==> config.mk <==
export PLATFORM = asap7
export DESIGN_NAME = memory_stage
export DESIGN_NICKNAME = d
export VERILOG_FILES = /design/src/rtl/memory_stage.sv
export SDC_FILE = /design/constraint.sdc
export NUM_CORES = 1
export LEC_CHECK = 0
export BUFFER_PORTS_ARGS = -buffer_cell BUFx2_ASAP7_75t_R
export CAP_MARGIN = 0
export CORE_ASPECT_RATIO = 1.75
export CORE_MARGIN = 1
export CORE_UTILIZATION = 37
export CORNER = TC
export DETAILED_ROUTE_END_ITERATION = 8
export GPL_ROUTABILITY_DRIVEN = 0
export PLACE_DENSITY = 0.7
export SLEW_MARGIN = 10
export SYNTH_ARGS = -nofsm -noshare
export SYNTH_HDL_FRONTEND = slang
export SYNTH_SLANG_ARGS = --single-unit
==> constraint.sdc <==
# times in ps, capacitances in fF
create_clock -name CLK -period 642 [get_ports CLK]
set_clock_uncertainty 20 [all_clocks]
set_input_delay 32.1 -clock CLK [delete_from_list [all_inputs] [get_ports CLK]]
set_output_delay 32.1 -clock CLK [all_outputs]
set_load 1 [all_outputs]
==> src/rtl/memory_stage.sv <==
// Memory stage: drives the data memory port and holds the M/W pipeline register.
// Zero-wait access completes in one cycle; a missing DMemAck stalls upstream and bubbles into W.
module memory_stage (
    input  logic        CLK,
    input  logic        RST,
    input  logic [31:0] ALUResultM,
    input  logic [31:0] WriteDataM,
    input  logic [31:0] PCPlus4M,
    input  logic [4:0]  RdM,
    input  logic [3:0]  controlM,
    input  logic [31:0] DMemRData,
    input  logic        DMemAck,
    output logic        DMemReq,
    output logic        DMemWE,
    output logic [31:0] DMemAddr,
    output logic [31:0] DMemWData,
    output logic        StallM,
    output logic [31:0] ALUResultMH,
    output logic [4:0]  RdMH,
    output logic        RegWriteMH,
    output logic [31:0] ALUResultW,
    output logic [31:0] ReadDataW,
    output logic [31:0] PCPlus4W,
    output logic [4:0]  RdW,
    output logic [2:0]  controlW,
    output logic [15:0] StallCount
);

    typedef enum logic {
        ST_IDLE = 1'b0,
        ST_WAIT = 1'b1
    } state_t;

    state_t      state_q, state_d;
    logic        access, load, store;

    logic [31:0] alu_result_w_q, alu_result_w_d;
    logic [31:0] read_data_w_q, read_data_w_d;
    logic [31:0] pc_plus4_w_q, pc_plus4_w_d;
    logic [4:0]  rd_w_q, rd_w_d;
    logic [2:0]  control_w_q, control_w_d;
    logic [15:0] stall_count_q, stall_count_d;

    assign access = controlM[0] | (controlM[2:1] == 2'b01);
    assign load   = (controlM[2:1] == 2'b01) & ~controlM[0];
    assign store  = controlM[0];

    assign DMemAddr    = ALUResultM;
    assign DMemWData   = WriteDataM;
    assign DMemWE      = store;
    assign ALUResultMH = ALUResultM;
    assign RdMH        = RdM;
    assign RegWriteMH  = controlM[3];

    always_ff @(posedge CLK or posedge RST) begin
        if (RST) begin
            state_q <= ST_IDLE;
        end else begin
            state_q <= state_d;
        end
    end

    // An ack without an access is a stray strobe and must not move the FSM.
    always_comb begin
        state_d = state_q;
        case (state_q)
            ST_IDLE: if (access && !DMemAck) state_d = ST_WAIT;
            ST_WAIT: if (access && DMemAck)  state_d = ST_IDLE;
            default: state_d = ST_IDLE;
        endcase
    end

    // Request stays up in both states so a zero-wait memory never stalls.
    always_comb begin
        DMemReq = access & ~RST;
        StallM  = access & ~DMemAck & ~RST;
    end

    always_comb begin
        alu_result_w_d = ALUResultM;
        read_data_w_d  = load ? DMemRData : 32'h0;
        pc_plus4_w_d   = PCPlus4M;
        rd_w_d         = RdM;
        control_w_d    = controlM[3:1];
        stall_count_d  = stall_count_q;
        if (StallM) begin
            alu_result_w_d = 32'h0;
            read_data_w_d  = 32'h0;
            pc_plus4_w_d   = 32'h0;
            rd_w_d         = 5'd0;
            control_w_d    = 3'b000;
            if (stall_count_q != 16'hFFFF) begin
                stall_count_d = stall_count_q + 16'd1;
            end
        end
    end

    always_ff @(posedge CLK or posedge RST) begin
        if (RST) begin
            alu_result_w_q <= 32'h0;
            read_data_w_q  <= 32'h0;
            pc_plus4_w_q   <= 32'h0;
            rd_w_q         <= 5'd0;
            control_w_q    <= 3'b000;
            stall_count_q  <= 16'h0;
        end else begin
            alu_result_w_q <= alu_result_w_d;
            read_data_w_q  <= read_data_w_d;
            pc_plus4_w_q   <= pc_plus4_w_d;
            rd_w_q         <= rd_w_d;
            control_w_q    <= control_w_d;
            stall_count_q  <= stall_count_d;
        end
    end

    assign ALUResultW = alu_result_w_q;
    assign ReadDataW  = read_data_w_q;
    assign PCPlus4W   = pc_plus4_w_q;
    assign RdW        = rd_w_q;
    assign controlW   = control_w_q;
    assign StallCount = stall_count_q;

endmodule

Word level (Yosys, flattened, before mapping)
Index checks and enable logic that the tools add are counted.
{ "word_totals": {"regBits": 120, "latch_bits": 0, "ramBits": 0, "rom_bits": 0, "in_bits": 140, "out_inout_bits": 225, "word_cells": 24, "n_memories": 0} }
{ "classes": {"n_addsub": 1, "mul": 0, "div": 0, "magnitude_cmp": 0, "n_eq_ne": 2, "n_shift": 0, "muxes": 6, "bitwise": 8, "n_reduce_logical": 1} }
{ "op_table": {"columns": ["op", "count"], "rows": [
  ["2-to-1 mux 32 bit", 4],
  ["adder 16 x 1 -> 16 bit, second input constant", 1],
  ["!= test 16 bit, second input constant", 1],
  ["2-to-1 mux 5 bit", 1],
  ["AND 1 bit", 4],
  ["2-to-1 mux 3 bit", 1],
  ["NOT 1 bit", 3],
  ["== test 2 x 1 -> 1 bit, second input constant", 1],
  ["AND reduction 2 bit", 1],
  ["bitwise OR 1 bit", 1]
]} }

Depth between registers and ports, before layout
Gate-level depths: netlist of run 1.
{ "logic_depth": {"depth_word": 5, "ltp_mapped": 6, "ltp_nobuf": 5} }

Least setup slack after synthesis of run 1
No wires, ideal clock.
{ "synth_timing": {"path_type": "input to output", "startpoint": "in RST", "endpoint": "out DMemReq", "t_arrival_ps": 458.1, "t_required_ps": 589.9, "setup_slack_ps": 131.8, "path_stages": 2, "n_path_buf": 0, "cell_sequence": "INVx1 > AND2x2"} }
{ "synth_between": {"elab_chain_len": 2} }
{ "synth_lines": {"columns": ["element", "line_no", "source"], "rows": [
  ["start, declared", "5", "input logic RST,"],
  ["NOT 1 bit", "75", "DMemReq = access & ~RST;"],
  ["AND 1 bit", "75", null],
  ["end, declared", "13", "output logic DMemReq,"]
]} }
Every way passes these cells.

Worst setup path after layout of run 1
{ "layout_timing": {"startpoint": "in controlM[2]", "endpoint": "out StallM"} }
{ "layout_between": {"elab_chain_len": 4} }
{ "layout_lines": {"columns": ["element", "line_no", "source"], "rows": [
  ["start, declared", "10", "input logic [3:0] controlM,"],
  ["== test 2 x 1 -> 1 bit", "44", "assign access = controlM[0] | (controlM[2:1] == 2'b01);"],
  ["bitwise OR 1 bit", "44", null],
  ["AND 1 bit (2 in series)", "76", "StallM = access & ~DMemAck & ~RST;"],
  ["end, declared", "17", "output logic StallM,"]
]} }
Every way passes these cells.

==> metrics.md, run 1 <==
| Metric | Value |
|---|---|
| Status | finished clean |
| Htree depth | 4 |
| Root buf cell | BUFx4 |
| Nets | about 1400 |
| Critical Path Most Common Cell | BUFx2 |
| Top FF cell, synth | DFFASRHQNx1 |
| Final worst slack | 308 ps |
| Avg Vias per Cell | 5.10 |
| Hold-fix buffers, CTS | 201 |
| Total Routed Length | about 2400 microns |
| Yosys top cell area share | 61.3% |
| Vias in the first global route | 6295 |
| CTS tree | built |
| CTS sink cnt | between 100 and 150 |
| Max Slew Vio Count | 0 |
| Cell Count, Final, Fillers Out | 1406 |
| Top post-synthesis cells by area | DFFASRHQNx1 61%, AND2x2 13%, BUFx2 11% |
| # setup viols final | 0 |
| DP Worst Slack | 317 ps |
| Share of cells above drive strength 1 | just under 70% |
| Pwr Total | 0.628 mW |
| Worst r2r path cells | 5 |
| Hold slack | ~2.7 ps |
| Diodes inserted | 0 |
| First-pass GRT wire length | 3030 microns |
| Setup tns final | 0 ps |
| FF+latch count, synth | 120 |
| Critical path required time | 590 ps |
| Slowest stage delay, CP | 81 ps |
| WL M2 | between 600 and 700 microns |
| Starting Density | 37.4% |
| Reg2reg end | StallCount[14] |
| Iteration-0 DRC Markers | 67 |
| Syn avg cell area | 0.144 sq um |
| Dpl cell area | 97.0 sq um |
| Vias | 7164 |
| PortBufs | 300 |
| Share of flip-flops with an asynchronous set or reset | 100% |
| Minimum clock period | 334 ps |
| Die area | 263 sq um |
| Largest net degree at the start of global routing | about 80 |
| Routed wl M3 | 1300 microns |
| Max FO, Critical Path | 77 |
| Setup Crit Path Kind | input port to output port |
| Layout area overhead | 78.5% |
| Post-CTS Setup Inserts | 0 |
| 1st-pass router iterations | 4 |
| TritonCTS Buffers | 17 |
| Core Rows | between 60 and 70 |
| Crit path cell chain | BUFx2 > BUFx2 > BUFx2 > INVx1 > AO21x1 > NAND2x1 > BUFx3 > INVx1 > BUFx2 |
| All-Layer GR Usage | 9.11% |
| Die H | 20.7 microns |
| Min-Delay Endpoint | ALUResultW[8] |
| GRT overflow | 0 |
| Hold path depth | 5 |
| Final Hold Fails | 0 |
| Ys Warns | 1 |
| Netlist Area Pre-Place | 74.2 sq um |
| Max_cap viols | 0 |
| Peak VDD IR | 2.60 mV |
| Startpoint Class | input port |
| Worst Path Arrival | ~280 ps |
| Worst-Skew Late Latency | between 80 and 90 ps |
| Reg2reg start | StallCount[8] |
| IO Pins | 365 |
| Max-slew headroom | 29.5% |
| Finished layout cell area | approximately 130 sq um |
| Reg2reg setup slack | 316 ps |
| Hold Startpoint | ALUResultM[8] |
| Max Clock Freq | 2.99 GHz |
| Cell taking the most area after synthesis | DFFASRHQNx1 |
| Critical path endpoint category | output port |
| ANT nets after route | 0 |
| Final Util | 66.8% |
| Tcrit/Tclk final | 52.1% |
| Post-synthesis cell type count | 22 |
| Seq/Total Area, Yosys | approximately 60% |
| Worst Hold Class | input port to flop |
| Core ar. | 198 sq um |
| CTS resizes | 0 |
| Die W | 12.7 microns |
| Cell count after placement | 958 |
| FILL cells | approximately 860 |
| Syn Inst Count | 514 |
| Clock-pin slew on the worst setup and hold paths | 14 ps |
| DRC viols | 0 |
| Worst Tran Pin Value | 226 ps |
| Critical Path Slowest Stage Cell | BUFx3 |
| Bufs on Longest Clock Path | 2 |
| RSZ-0062 raised after global routing | no |
| Leak | ~98 nW |
| WL/cell | 1.69 microns |
| Pwr per Cell Area | around 4700 nW/um^2 |
| DPL Wire Length | 1380 microns |
| M4 wire length | ~180 microns |
## state kept, by name (all words and copies together), names as in the netlist
name        count
ALUResultW     32
ReadDataW      32
RdW             5
controlW        3
PCPlus4W       32
StallCount     16
## logic make-up after synthesis
group,synth area share [%]
buffers and inverters,18.8
AND/OR/NAND/NOR,16.2
AO/OA/AOI/OAI,1.06
other,0.0590
XOR/XNOR,2.56
flip-flops,61.3
## report_power, final
group          internal (mW)  switching, mW  leakage [nW]  total, mW
sequential             0.198         0.0217          20.3      0.220
clock                  0.140         0.0972          7.11      0.237
combinational         0.0959         0.0741          71.1      0.170
## how the worst max path moves through the flow
stage,startpoint,slack [ps],end,cells after the start
floorplan,RST,132,DMemReq,2
global placement,controlM[2],321,ReadDataW[22],6
detailed placement,controlM[2],317,ReadDataW[21],6
CTS,StallCount[8],316,StallCount[14],5
global route,controlM[2],300,StallM,9
finish,controlM[2],308,StallM,9
## worst max-delay path: cells and delay by family
kind | cells | cell delay, ps
buffers and inverters | 7 | 193
and+or+nand+nor | 1 | 19
AOI/OAI and AO/OA | 1 | 28
## cell type report
type	instances	area, sq um	area share [%]
repair buffers	718	52.4	39.6
clock buffers	23	4.24	3.20
clock inverters	9	0.787	0.595
flip-flops and latches	120	45.5	34.4
inverters	126	5.54	4.19
well taps	138	4.02	3.04
tie cells	120	5.25	3.96
multi-input cells	152	14.7	11.1
## synth_stat cells, types with 2 or more instances
master       count
XNOR2x2          2
AND3x1           3
AND5x1           3
AO21x1           2
BUFx2          114
AND2x2         107
NOR2x1           5
DFFASRHQNx1    120
AND4x2           2
OR3x1            4
OR4x1            4
AND4x1           3
INVx1          126
XNOR2x1          9
AOI21x1          3
## cells in the final DEF (no fill, tap or decap), types with 2 or more instances in the layout
master         n
AND2x2       107
AND3x1         3
AND4x1         3
AND4x2         2
AND5x1         3
AO21x1         2
AOI21x1        3
BUFx10        17
BUFx2        718
BUFx3          2
BUFx8          3
DFFASRHQNx1  120
INVx1        125
INVx3          4
INVx4          3
INVx5          3
NOR2x1         5
OR3x1          4
OR4x1          4
TIEHIx1      120
XNOR2x1        9
XNOR2x2        2
## per-layer routing
layer  share of wire [%]  track usage, %
M2                    28            15.6
M3                    55            20.3
M4                   7.4            3.22
M5                   9.5            5.26
M6                     0          0.0724
M7                     0               0
Note: power is estimated with default switching activity, not from simulation.
==> inputs of run 2 (changes only) <==
==> constraint.sdc (replaced) <==
# times in ps, capacitances in fF
create_clock -name CLK -period 320 [get_ports CLK]
set_clock_uncertainty 20 [all_clocks]
set_input_delay 16 -clock CLK [delete_from_list [all_inputs] [get_ports CLK]]
set_output_delay 16 -clock CLK [all_outputs]
set_load 1 [all_outputs]
==> run 2 against run 1 <==
The run now ends with negative hold slack unresolved. Non-clock buffer count is 44 higher. Combinational power is 140% higher. Sequential power is 93% higher. First-iteration DRC count is 57% higher. Total power is 110% higher. Flip-flop and latch count stayed put. Hold slack worse by 16 ps. Clock power is 110% higher. Global-route usage is 0.051 points lower. Die area stayed put. Cell count is 3.1% higher. Critical endpoint is now StallCount[11]. Largest cell class unchanged. Largest power group unchanged.
==> metrics.md, run 2 (synthesized netlist as in run 1, its figures left out) <==
| Metric | Value |
|---|---|
| Multi-input gate area | 14.7 sq um (unchanged) |
| Share of cells above drive strength 1 | 69.2% (+1.1 points) |
| Root buf cell | BUFx4 |
| Pwr per Cell Area | 9770 nW/um^2 (+110%) |
| Core ar. | 198 sq um (unchanged) |
| Die H | 20.7 microns (unchanged) |
| First-pass GRT wire length | 3010 microns (-0.63%) |
| CTS sink cnt | 120 (unchanged) |
| WL/cell | 1.73 microns (+2.4%) |
| Status | finished with violations |
| Htree depth | 4 (unchanged) |
| Vias | 7399 (+3.3%) |
| Register area | 45.5 sq um (unchanged) |
| Startpoint Class | flop |
| DRC viols | 0 (unchanged) |
| Setup Crit Path Kind | flop to flop |
| Pwr Total | 1.33 mW (+110%) |
| Hold slack | -13.6 ps (-16.3 ps) |
| Critical path required time | 363 ps (-227 ps) |
| Critical path endpoint category | flop |
| Worst Hold Class | input port to flop |
| Max Slew Vio Count | 0 (unchanged) |
| Worst-Skew Late Latency | 83 ps (-2 ps) |
| Tcrit/Tclk final | 94.1% |
| Worst Path Arrival | 344 ps (+61 ps) |
| Bufs on Longest Clock Path | 2 (unchanged) |
| CTS tree | built |
| CTS resizes | 0 (unchanged) |
| Layout area overhead | 83.8% |
| Post-CTS Setup Inserts | 0 (unchanged) |
| DPL Wire Length | 1370 microns (-0.64%) |
| Hold-fix buffers, CTS | 204 (+1.5%) |
| Leak | 103 nW (+4.9%) |
| All-Layer GR Usage | 9.06% (-0.051 points) |
| Largest net degree at the start of global routing | 121 (+55%) |
| Final Hold Fails | 43 (+43) |
| Gate power share | 30.1% (+3.0 points) |
| Most frequent cells in the layout | 749 x BUFx2, 125 x INVx1, 120 x DFFASRHQNx1, 120 x TIEHIx1, 107 x AND2x2 |
| Int Pwr | 0.947 mW (+120%) |
| Minimum clock period | 301 ps |
| Max Clock Freq | 3.32 GHz |
| Most common cell after layout, fill and taps aside | BUFx2 |
| Avg Vias per Cell | 5.10 (+0.15%) |
| Switch Pwr | 0.384 mW (+99%) |
| Setup tns final | 0 ps (unchanged) |
| IO Pins | 365 (unchanged) |
| # setup viols final | 0 (unchanged) |
| Net Sw Frac | 28.8% (-1.9 points) |
| Max-slew headroom | 38.9% (+9.5 points) |
| Power share of the clock group | 38.1% (+0.3 points) |
| Flop pwr share | 31.8% (-3.3 points) |
| Clock-pin slew on the worst setup and hold paths | 15 ps (about the same) |
| ANT nets after route | 0 (unchanged) |
| WL M2 | 656 microns (-2.1%) |
| Max_cap viols | 0 (unchanged) |
| Core Rows | 69 (unchanged) |
| Diodes inserted | 0 (unchanged) |
| 1st-pass router iterations | 3 (-1) |
| Iteration-0 DRC Markers | 105 (+57%) |
| Nets | 1439 (+3.2%) |
| Worst Tran Pin Value | 195 ps (-30.3 ps) |
| RSZ-0062 raised after global routing | no |
| GRT overflow | 0 (unchanged) |
| Peak VDD IR | 6.34 mV (+140%) |
| Max FO, Critical Path | 12 (-84%) |
| TritonCTS Buffers | 17 (unchanged) |
| Die area | 263 sq um (unchanged) |
| PortBufs | 300 (unchanged) |
| M4 wire length | 237 microns (+35%) |
| Violated checks | negative hold slack |
| Routed wl M3 | 1410 microns (+7.9%) |
| FILL cells | 801 (-7.2%) |
| Total Routed Length | 2510 microns (+5.6%) |
| Vias in the first global route | 6259 (-0.57%) |
| Starting Density | 37.4% (unchanged) |
| Die W | 12.7 microns (unchanged) |
==> run 2: final timing paths <==
check / slack, ps / from / endpoint / cells after the start
min in group asynchronous: -2 / RST / StallCount[3] / 6
max in group asynchronous: 202 / RST / ReadDataW[21] / 6
min: -14 / ALUResultM[17] / ALUResultW[17] / 5
min reg2reg: 49 / StallCount[3] / StallCount[3] / 1
max: 19 / StallCount[8] / StallCount[11] / 5
max reg2reg: 19 / StallCount[8] / StallCount[11] / 5
==> run 2: critical path, stage by stage, from the launching register on <==
cell and delay (ps):
DFFASRHQNx1 62, OR5x1 53, OR3x1 30, OA211x2 48, AND5x1 37, XNOR2x2 28
==> run 2: layout make-up <==
type	instances	share of cell area, %
Clock buffer	28	3.74
Clock inverter	4	0.225
Inverter	126	4.06
Multi-Input combinational cell	152	10.8
Sequential cell	120	33.4
Tap cell	138	2.95
Tie cell	120	3.85
Timing Repair Buffer	762	41.0
==> run 2: metal layers <==
metal	GRT usage, %	vias up	part of all wire (%)
M1	-	2792	-
M2	14.9	3747	26
M3	20.0	592	56
M4	4.12	262	9.4
M5	5.14	6	8.4
M6	0.0965	0	0
M7	0	-	0
==> run 2: metrics by stage <==
stage | setup WS [ps] | instances | hold slack [ps] | util (%) | cell area, sq um
after floorplan | 13.7 | 633 | 2.79 | - | 79.4
after global placement | 25.5 | 972 | 12.0 | 49.7 | 98.4
after detailed placement | 22.4 | 972 | 12.0 | 49.7 | 98.4
after CTS | 17.3 | 1208 | -67.8 | 59.9 | 119
after global routing | 11.9 | 1450 | -17.4 | 68.8 | 136
final | 19.0 | 1450 | -13.6 | 68.8 | 136
==> run 2: power groups by stage <==
stage | registers (mW) | clock network (mW) | logic (mW)
global placement | 0.428 | 0 | 0.300
global route | 0.426 | 0.527 | 0.419
detailed placement | 0.430 | 0 | 0.302
floorplan | 0.443 | 0 | 0.161
CTS | 0.423 | 0.510 | 0.343
finish | 0.424 | 0.507 | 0.401
==> inputs of run 3 (changes only) <==
--- a/config.mk
+++ b/config.mk
@@ -13,8 +13,9 @@
 export CORNER = TC
 export DETAILED_ROUTE_END_ITERATION = 8
 export GPL_ROUTABILITY_DRIVEN = 0
-export PLACE_DENSITY = 0.7
+export PLACE_DENSITY = 0.73
 export SLEW_MARGIN = 10
 export SYNTH_ARGS = -nofsm -noshare
 export SYNTH_HDL_FRONTEND = slang
 export SYNTH_SLANG_ARGS = --single-unit
+export TNS_END_PERCENT = 50
==> constraint.sdc (replaced) <==
# times in ps, capacitances in fF
create_clock -name CLK -period 251 [get_ports CLK]
set_clock_uncertainty 20 [all_clocks]
set_input_delay 12.55 -clock CLK [delete_from_list [all_inputs] [get_ports CLK]]
set_output_delay 12.55 -clock CLK [all_outputs]
set_load 1 [all_outputs]
==> run 3 against run 2 <==
The run ends with negative hold slack, negative setup slack unresolved. Global-route usage up 0.35 points. Maximum frequency up 4.2%. Critical endpoint is now StallCount[10]. Critical path depth up 1. Hold slack worse by 20 ps. Clock-buffer cell count down 1. Largest power group unchanged. Combinational power up 41%.
==> metrics.md, run 3 (synthesized netlist as in run 1, its figures left out) <==
| Metric | Value |
|---|---|
| Die W | 12.7 microns (unchanged) |
| Die area | 263 sq um (unchanged) |
| Reg2reg setup slack | -38 ps (-57 ps) |
| Starting Density | 37.4% (unchanged) |
| Die H | 20.7 microns (unchanged) |
| Pwr per Cell Area | 12500 nW/um^2 (+28%) |
| Setup Crit Path Kind | flop to flop |
| Core ar. | 198 sq um (unchanged) |
| Finished layout cell area | 139 sq um (+1.7%) |
| Final worst slack | -37.8 ps (-56.8 ps) |
| # setup viols final | 16 (+16) |
| CP top delay family | simple AND/OR/NAND/NOR gates |
| All-Layer GR Usage | 9.42% (+0.35 points) |
| Peak VDD IR | 6.79 mV (+7.2%) |
| Share of cells above drive strength 1 | 70.1% (+0.85 points) |
| TritonCTS Buffers | 17 (unchanged) |
| Violated checks | negative hold slack, negative setup slack |
| Bufs on Longest Clock Path | 2 (unchanged) |
| Dpl cell area | 100 sq um (+1.7%) |
| PortBufs | 300 (unchanged) |
| CP Buf/Inv Count | 1 (+1) |
| Worst-Skew Late Latency | 84 ps (about the same) |
| Nets | 1457 (+1.3%) |
| Tcrit/Tclk final | 115% (+21 points) |
| Routed wl M3 | 1450 microns (+3.1%) |
| Startpoint Class | flop |
| WL M2 | 694 microns (+5.8%) |
| Layout area overhead | 86.9% |
| Diodes inserted | 0 (unchanged) |
| Crit path cell chain | OR5x1 > OR3x1 > OA211x2 > BUFx3 > AND5x2 > XNOR2x1 |
| DRC viols | 0 (unchanged) |
| Iteration-0 DRC Markers | 105 (unchanged) |
| Root buf cell | BUFx4 |
| Critical path endpoint category | flop |
| CTS tree | built |
| Minimum clock period | 289 ps (-12.2 ps) |
| Most frequent cells in the layout | 753 x BUFx2, 120 x DFFASRHQNx1, 120 x TIEHIx1, 120 x INVx1, 105 x AND2x2 |
| Largest net degree at the start of global routing | 78 (-36%) |
| Leak | 107 nW (+3.7%) |
| CTS sink cnt | 120 (unchanged) |
| Vias | 7639 (+3.2%) |
| M4 wire length | 234 microns (-1.3%) |
| DPL Wire Length | 1450 microns (+5.2%) |
| Vias in the first global route | 6371 (+1.8%) |
| Hold slack | -33.5 ps (-19.9 ps) |
| Htree depth | 4 (unchanged) |
| GRT overflow | 0 (unchanged) |
| Worst Hold Class | input port to flop |
| Worst Tran Pin Value | 132 ps (-63.8 ps) |
| Max Clock Freq | 3.46 GHz (+4.2%) |
| ANT nets after route | 0 (unchanged) |
| Critical path required time | 294 ps (-69 ps) |
| Final Hold Fails | 36 (-16%) |
| IO Pins | 365 (unchanged) |
| Max Slew Vio Count | 0 (unchanged) |
| 1st-pass router iterations | 4 (+1) |
| Total Routed Length | 2590 microns (+2.9%) |
| RSZ-0062 raised after global routing | yes |
| Max_cap viols | 0 (unchanged) |
| Clock-pin slew on the worst setup and hold paths | 14 ps (about the same) |
| WL/cell | 1.76 microns (+1.8%) |
| Max FO, Critical Path | 6 (-6) |
| Worst Path Arrival | 332 ps (-12 ps) |
| Final Util | 69.9% (+1.1 points) |
| Core Rows | 69 (unchanged) |
| Critical Path Slowest Stage Cell | DFFASRHQNx1 |
| Status | finished with violations |
| First-pass GRT wire length | 3110 microns (+3.2%) |
| Max-slew headroom | 58.9% (+20 points) |
| Most common cell after layout, fill and taps aside | BUFx2 |
| Avg Vias per Cell | 5.21 (+2.0%) |
| Slowest stage delay, CP | 62 ps (about the same) |
## run 3: cell types whose count changed in the layout (fill, tap and decap cells not counted)
cell    delta
AND5x2     +1
BUFx3      +9
AND2x2     -2
INVx1      -5
BUFx8      -1
AND2x4     +2
BUFx24     +1
INVx5      +1
INVx2      +4
BUFx2      +4
BUFx6f     +5
AND5x1     -1
BUFx10     -1
## run 3: metrics by stage
stage / instances / TNS [ps] / power [mW] / worst slack, ps
2_1_floorplan: 633 / -745 / 0.774 / -50.4
3_3_place_gp: 982 / -426 / 0.960 / -35.5
3_5_place_dp: 982 / -456 / 0.966 / -38.3
4_1_cts: 1219 / -445 / 1.65 / -36.0
5_1_grt: 1467 / -573 / 1.79 / -41.5
6_report: 1467 / -502 / 1.74 / -37.8
## run 3: routing by layer
metal / track usage, % / share of wire, % / vias up
M5: 5.43 / 8.0 / 4
M1: - / - / 2826
M2: 15.0 / 27 / 3884
M4: 3.82 / 9.0 / 288
M6: 0.0965 / 0.039 / 0
M7: 0 / 0 / -
M3: 21.5 / 56 / 637
## run 3: path summary, 6_finish.rpt
path                       depth (start not counted)      startpoint        endpoint
min in group asynchronous                          6             RST  StallCount[13]
max in group asynchronous                          7             RST    ReadDataW[5]
setup / recovery                                   6   StallCount[4]  StallCount[10]
hold / removal                                     4     controlM[2]     controlW[1]
hold reg to reg                                    2  StallCount[15]  StallCount[15]
setup reg to reg                                   6   StallCount[4]  StallCount[10]
## run 3: power by group
| part | leakage [nW] | internal (mW) | total (mW) | switching [mW] |
|---|---|---|---|---|
| clock | 7.56 | 0.402 | 0.634 | 0.231 |
| combinational | 79.2 | 0.320 | 0.567 | 0.247 |
| sequential | 20.3 | 0.507 | 0.535 | 0.0277 |
## run 3: final cells by class
type	instances	area [sq um]
clock buffer	27	4.93
clock inverter	4	0.335
fill	801	59.6
inverter	126	5.63
multi-input combinational	152	15.0
sequential	120	45.5
tap	138	4.02
tie	120	5.25
timing repair buffer	780	58.0
## run 3: worst min-delay path, stage by stage
cell and delay (ps):
BUFx2 16, BUFx2 18, AND2x2 19, BUFx2 18
## run 3: repair_timing
action,in CTS,in global routing
endpoints found under the setup margin,16,21
setup buffers,1,2
hold buffers,205,246
hold endpoints to repair,226,106
pin swaps,6,5
gates cloned,0,0
gates resized for setup,0,9
